--- config.mk ---
export PLATFORM = ihp-sg13g2
export DESIGN_NAME = seq_bit_serializer
export DESIGN_NICKNAME = d
export VERILOG_FILES = /design/src/rtl/seq_det_pkg.sv /design/src/rtl/seq_bit_serializer.sv
export SDC_FILE = /design/constraint.sdc
export NUM_CORES = 1
export LEC_CHECK = 0
export ABC_AREA = 1
export BUFFER_PORTS_ARGS = -buffer_cell sg13g2_buf_2
export CAP_MARGIN = 25
export CELL_PAD_IN_SITES_DETAIL_PLACEMENT = 0
export CELL_PAD_IN_SITES_GLOBAL_PLACEMENT = 2
export CORE_AREA = 22 22 85 88
export DETAILED_ROUTE_END_ITERATION = 8
export DIE_AREA = 0 0 107 110
export PLACE_DENSITY_LB_ADDON = 0.1
export SETUP_SLACK_MARGIN = 0.2
export SLEW_MARGIN = 20
export SYNTH_ARGS = -nofsm -noshare
export SYNTH_HDL_FRONTEND = slang
export SYNTH_SLANG_ARGS = --single-unit
--- constraint.sdc ---
create_clock -name clk -period 0.8 [get_ports clk]
set_input_delay 0.12 -clock clk [delete_from_list [all_inputs] [get_ports clk]]
set_output_delay 0.12 -clock clk [all_outputs]
set_load 0.01 [all_outputs]
--- src/rtl/seq_det_pkg.sv ---
// Shared types and constants for the 1010 detector path: serializer state encoding,
// default word width and the detector pattern.
package seq_det_pkg;

  typedef enum logic [1:0] {
    IDLE   = 2'b00,
    SHIFT  = 2'b01,
    PARITY = 2'b10
  } state_e;

  localparam int DEFAULT_WIDTH = 8;

  localparam logic [3:0] DET_PATTERN = 4'b1010;

endpackage

--- src/rtl/seq_bit_serializer.sv ---
// Parallel-to-serial front end for the 1010 detector; back-to-back words leave with no gap.
// Optional even-parity trailer bit per word when SERIAL_PARITY_EN is defined.
module seq_bit_serializer
  import seq_det_pkg::*;
#(
  parameter int WIDTH     = DEFAULT_WIDTH,
  parameter int MSB_FIRST = 1
) (
  input  logic             clk,
  input  logic             rst,
  input  logic [WIDTH-1:0] in_data_i,
  input  logic             in_valid_i,
  output logic             in_ready_o,
  output logic             dout_o,
  output logic             dout_valid_o,
  output logic             busy_o
);

  // state  | meaning
  // IDLE   | line quiet, ready for a word
  // SHIFT  | driving data bit[count], count == WIDTH-1 is the last one
  // PARITY | driving the even-parity bit of the current word

  localparam int             CW       = $clog2(WIDTH + 1);
  localparam logic [CW-1:0]  LAST_IDX = CW'(WIDTH - 1);

  state_e           state_q, state_d;
  logic [WIDTH-1:0] shreg_q, shreg_d;
  logic [CW-1:0]    count_q, count_d;
  logic             dout_q, dout_d;
  logic             dout_valid_q, dout_valid_d;
  logic             busy_q, busy_d;
  logic             accept;
  logic             at_last;
`ifdef SERIAL_PARITY_EN
  logic             parity_q, parity_d;
`endif

  function automatic logic head_bit(input logic [WIDTH-1:0] w);
    return (MSB_FIRST != 0) ? w[WIDTH-1] : w[0];
  endfunction

  function automatic logic [WIDTH-1:0] advance(input logic [WIDTH-1:0] w);
    return (MSB_FIRST != 0) ? (w << 1) : (w >> 1);
  endfunction

  assign at_last = (count_q == LAST_IDX);
  assign accept  = in_valid_i & in_ready_o;

  always_ff @(posedge clk) begin
    if (rst) begin
      state_q      <= IDLE;
      shreg_q      <= '0;
      count_q      <= '0;
      dout_q       <= 1'b0;
      dout_valid_q <= 1'b0;
      busy_q       <= 1'b0;
`ifdef SERIAL_PARITY_EN
      parity_q     <= 1'b0;
`endif
    end else begin
      state_q      <= state_d;
      shreg_q      <= shreg_d;
      count_q      <= count_d;
      dout_q       <= dout_d;
      dout_valid_q <= dout_valid_d;
      busy_q       <= busy_d;
`ifdef SERIAL_PARITY_EN
      parity_q     <= parity_d;
`endif
    end
  end

  always_comb begin
    state_d = state_q;
    case (state_q)
      IDLE: begin
        if (accept) state_d = SHIFT;
      end
      SHIFT: begin
        if (at_last) begin
`ifdef SERIAL_PARITY_EN
          state_d = PARITY;
`else
          state_d = accept ? SHIFT : IDLE;
`endif
        end
      end
`ifdef SERIAL_PARITY_EN
      PARITY: begin
        state_d = accept ? SHIFT : IDLE;
      end
`endif
      default: state_d = IDLE;
    endcase
  end

  // The final cycle of a word is the zero-gap reload window.
  always_comb begin
    in_ready_o = 1'b0;
    case (state_q)
      IDLE:    in_ready_o = 1'b1;
`ifdef SERIAL_PARITY_EN
      SHIFT:   in_ready_o = 1'b0;
      PARITY:  in_ready_o = 1'b1;
`else
      SHIFT:   in_ready_o = at_last;
`endif
      default: in_ready_o = 1'b0;
    endcase
  end

  // The shift register holds the bits not yet on dout; dout_q is the bit on the line now.
  always_comb begin
    shreg_d      = shreg_q;
    count_d      = count_q;
    dout_d       = 1'b0;
    dout_valid_d = 1'b0;
    busy_d       = 1'b0;
`ifdef SERIAL_PARITY_EN
    parity_d     = parity_q;
`endif
    if (accept) begin
      shreg_d      = advance(in_data_i);
      count_d      = '0;
      dout_d       = head_bit(in_data_i);
      dout_valid_d = 1'b1;
      busy_d       = 1'b1;
`ifdef SERIAL_PARITY_EN
      parity_d     = ^in_data_i;
`endif
    end else if (state_q == SHIFT && !at_last) begin
      shreg_d      = advance(shreg_q);
      count_d      = count_q + CW'(1);
      dout_d       = head_bit(shreg_q);
      dout_valid_d = 1'b1;
      busy_d       = 1'b1;
    end
`ifdef SERIAL_PARITY_EN
    else if (state_q == SHIFT) begin
      shreg_d      = '0;
      count_d      = count_q + CW'(1);
      dout_d       = parity_q;
      dout_valid_d = 1'b1;
      busy_d       = 1'b1;
    end
`endif
    else begin
      shreg_d = '0;
      count_d = '0;
    end
  end

  assign dout_o       = dout_q;
  assign dout_valid_o = dout_valid_q;
  assign busy_o       = busy_q;

endmodule

======== After elaboration in Yosys (flattened, before gate mapping) ========
Index checks and enable logic that the tools add are counted.
W data, S select, Z words.
cells by class
  $add $sub $neg .......................... 1
  equal/unequal tests ..................... 4
  multiplexer cells ....................... 11
  bitwise operators ....................... 2
  reductions and logical operators ........ 6
operator list
  kind                   count
  $mux W8                2
  $mux W1                5
  $add A4 B1 Y4 const B  1
  $eq A4 B3 Y1 const B   1
  $mux W2                2
  $ne A2 B2 Y1 const B   2
  $pmux W2 S2            1
  $reduce_or A3 Y1       1
  $eq A2 B1 Y1 const B   1
  $logic_not A2 Y1       1
  $pmux W1 S2            1
  $reduce_and A2 Y1      1
  $reduce_or A2 Y1       1
  $and A1 B1 Y1          1
  $logic_and A1 B1 Y1    1
  $logic_not A1 Y1       1
  $not A1 Y1             1
word-level totals
  register bits after elaboration ......... 16
  input bits .............................. 11
  output and inout port bits .............. 4
  logic and storage cells ................. 30

======== Longest topological paths before layout ========
  word-level depth ........................ 6
  depth in mapped cells ................... 6
  gate-level depth less buffers ........... 6

======== Worst setup path after synthesis ========
No wires, ideal clock.
  path type ............................... register to register
  start ................................... register count_q[0]
  end ..................................... register shreg_q[1]
  setup time .............................. 0.118 ns
  arrival ................................. 0.636 ns
  required time ........................... 0.682 ns
  setup slack ............................. 0.045 ns
  stages on the path, launching flop included .. 6
  buffers on the path ..................... 0
  period minus slack after synthesis ...... 0.755 ns
  path through ............................ dfrbpq_1 > nand2_2 > nor2b_2 > nand2_2 > nand2_2 > and3_1
between the ends
  elaborated cells between the ends (all ways) .. 7
  classes of those cells .................. 1 x eq/ne; 3 x mux; 1 x bitwise; 2 x reduce/logical
RTL lines
  what                      RTL line                   source
  start: declaration        seq_bit_serializer.sv:29   logic [CW-1:0] count_q, count_d;
  start signal: assignment  seq_bit_serializer.sv:64   count_q <= count_d;
  $eq A4 B3 Y1              seq_bit_serializer.sv:47   assign at_last = (count_q == LAST_IDX);
  $pmux W1 S2               seq_bit_serializer.sv:101  case (state_q)
  named net in_ready_o      seq_bit_serializer.sv:13   output logic in_ready_o,
  $and A1 B1 Y1             seq_bit_serializer.sv:48   assign accept = in_valid_i & in_ready_o;
  $mux W8                   seq_bit_serializer.sv:123  if (accept) begin
  end signal: assignment    seq_bit_serializer.sv:63   shreg_q <= shreg_d;
  end: declaration          seq_bit_serializer.sv:28   logic [WIDTH-1:0] shreg_q, shreg_d;
The timed path passes the listed nets, and every way through them passes these cells.
A chain may end at the register's enable or synchronous reset.

======== Worst setup path in the final report ========
  start ................................... register count_q[1]
  end ..................................... output in_ready_o
between the ends
  longest elaborated chain between the ends .. 2
ends and longest elaborated chain
  what              RTL line
  $eq A4 B3 Y1      seq_bit_serializer.sv:47
  $pmux W1 S2       seq_bit_serializer.sv:101
  end: declaration  seq_bit_serializer.sv:13
Every way passes these cells.

==> summary.txt <==
DP Area: 1364 um2
Number of inserted diodes: 0
Unrepaired setup endpoints after global routing: true
Routed Antenna Nets: 0
Nature of the critical path endpoint: primary output
Via count: 457
Final count of pins violating max slew: 0
Die X-Extent: 107 um
Die area: 11,770 um2
Post-Synthesis Cells: 57
Fraction of layout instances using a drive strength above 1: 0.3235
Number of remaining DRC errors: 0
Crit path time final: 0.8682 ns
Quantity of I/O buffers inserted on ports: 14
Pin count of the biggest net entering global routing: 9
Critical Path Slowest Stage Cell: dfrbpq_2
Clk_skew: 0.004666 ns
Power Dens Cells: 883.2 nW/um2
Clock Pin Slew Worst Setup and Hold Paths: 0.08 ns
WL final: 1968 um
Fin area: 1499 um2
Startpoint type of the worst setup path: flip-flop
Critical Path Stages: 6
Clock tree from TritonCTS: done
Internal reg-to-reg setup slack: -0.06 ns
Initial antenna violation count: 0
Number of placement rows: 17
Start point of the critical path: count_q[1]
Routed via count divided by cell count: 4.480
Library cell with the largest summed area after synthesis: dfrbpq_1
Max-Cap Viols: 0
Hold Vio Cnt, Final: 0
Final net count: 114
Final worst setup slack: -0.06825 ns
Largest voltage drop on the vdd net: 4599 uV
Clock Root Buffer: buf_2
RR Endpoint: shreg_q[3]
Area share of the largest cell type after synthesis: 0.6342
Cell variety after synth: 17
Violations in the final reports: setup timing
Cell class contributing the biggest share of worst-path delay: simple AND/OR/NAND/NOR gates
Synth warnings: 1
Series of cell instances along the critical path: nand2_2 -> nor2b_2 -> nand2_2 -> nand2_2 -> buf_8 -> buf_8
Worst-margin pin slew: 0.1411 ns
Clock buffers created by TritonCTS: 3
Worst-Skew Late Latency: 0.17 ns
Number of tap cells inserted: 0
Post-Syn Area: 1081 um2
Largest incremental delay on the critical path: 0.21 ns
Leakage power total: 163.1 nW
Critical path required time: 0.68 ns
Classification of the worst-slack hold path: input port to flip-flop
Starting utilization of the core area: 0.2676
Arrival time worst endpoint: 0.75 ns
Timing endpoint of the critical path: in_ready_o
Max-fanout violation count: 0
Total routing resource utilization after global routing: 0.02507
Pre-antenna DRT Iters: 4
First-pass GRT wire length: 3081 um
Reg-to-reg startpoint: count_q[1]
Area of the placeable core: 4041 um2
Setup TNS: -0.4175 ns
Worst Path Max Fanout: 2
Number of synthesized register bits: 14
Leading cell type by number of instances after synthesis: dfrbpq_1
Cell types with the largest area share after synthesis: dfrbpq_1, nand4_1, nand3_1
Primary flip-flop cell chosen by synthesis mapping: dfrbpq_1
Mean area per synthesized cell: 18.97 um2
Vert. Die Dim: 110 um
Grt total ovfl: 0
Tcrit/Tclk final: 1.085
R2R cell count: 8
Placer Congestion: 0.4839
Most Frequent Cell on Critical Path: nand2_2
Buffer and inverter count on the worst path: 2
Status: complete, but fails checks
Routed WL per cell: 19.29 um
Setup violators final: 10
H-tree Lvls: 1
# clock sinks: 14
Detail Placement HPWL: 1491 um
I/O pin cnt: 15
Buffer depth of the longest clock path: 2
Most numerous cell types in the synthesized netlist: dfrbpq_1, nand3_1, nand2_1, nand4_1
Post-CTS Hold Buffers: 0
Proportion of synthesized chip area in sequential cells: 0.6342
Worst rel slew slack: 0.9437
Via count of the first global-routing pass: 516
Layout area overhead: 38.59%
Upper clock frequency limit: 1152 MHz
Type of the worst setup path: flip-flop to primary output
Drt initial violations: 21
## cell families (layout without fill, tap and decap cells)
logic type             after synthesis  after routing  synth area share
DFF                                 14             14            0.6342
buffers and inverters                6             38           0.04866
other                                1             14          0.006711
and+or+nand+nor                     36             36            0.3104
## worst min-delay path: stages
cell,delay [ns]
buf_2,0.06
nand3_1,0.04
nand2_1,0.04
## state kept, by name, summed over array words and instances (netlist names)
name     count
shreg_q      7
count_q      4
busy_o       1
dout_o       1
state_q      1
## per-layer routing
metal / wire length [um] / GRT usage / vias to the layer above / part of all wire
Metal3: 926 / 0.04490 / 4 / 0.47
Metal2: 1022 / 0.05637 / 172 / 0.52
Metal4: 20 / 0 / 0 / 0.010
Metal1: - / - / 281 / -
Metal5: 0 / 0 / - / 0
## worst min path at each step
stage          depth (start not counted)         end    startpoint
2_1_floorplan                          1  shreg_q[1]  in_data_i[0]
3_3_place_gp                           1  count_q[0]    count_q[0]
3_5_place_dp                           1  count_q[0]    count_q[0]
4_1_cts                                3  shreg_q[4]  in_data_i[3]
5_1_grt                                2  shreg_q[1]  in_data_i[0]
6_report                               3  shreg_q[4]  in_data_i[3]
## where the power goes
group	internal, mW	switching (mW)
Clock	0.0894	0.137
Sequential	0.974	0.0110
Combinational	0.0579	0.0544
## placed cells by master (no fill, tap or decap), types with 2 or more instances in the layout
cell | Yosys | routed
buf_1 | 1 | 13
buf_2 | 1 | 18
buf_8 | 0 | 2
dfrbpq_1 | 14 | 11
dfrbpq_2 | 0 | 3
inv_1 | 2 | 2
nand2_1 | 7 | 7
nand2_2 | 3 | 3
nand2b_1 | 2 | 2
nand3_1 | 8 | 8
nand4_1 | 7 | 7
nor2_1 | 3 | 3
nor3_2 | 0 | 2
tiehi | 1 | 14
## metrics by stage
step	hold slack (ns)	setup WS [ns]	total power, mW	utilization	cells
after detailed placement	0.2543	0.04699	1.099	0.3377	90
after global routing	0.08421	-0.1275	1.370	0.3709	102
after global placement	0.2521	0.05698	1.098	0.3377	90
final	0.09954	-0.06825	1.324	0.3709	102
after CTS	0.08837	-0.09013	1.335	0.3633	99
after floorplan	0.2155	0.04679	1.047	-	70
## repair_timing
item | CTS | global route
setup endpoints to repair | 17 | 17
pin swaps | 2 | 3
setup buffers | 5 | 3
resized for setup | 4 | 3
## cell type report
cell class	instances	area [um2]
tie cells	14	101.6
flip-flops and latches	14	691.3
fillers	273	2542
clock buffers	4	34.47
inverters	4	36.29
repair buffers	30	284.9
multi-input cells	36	350.2
Note: power is estimated with default switching activity, not from simulation.
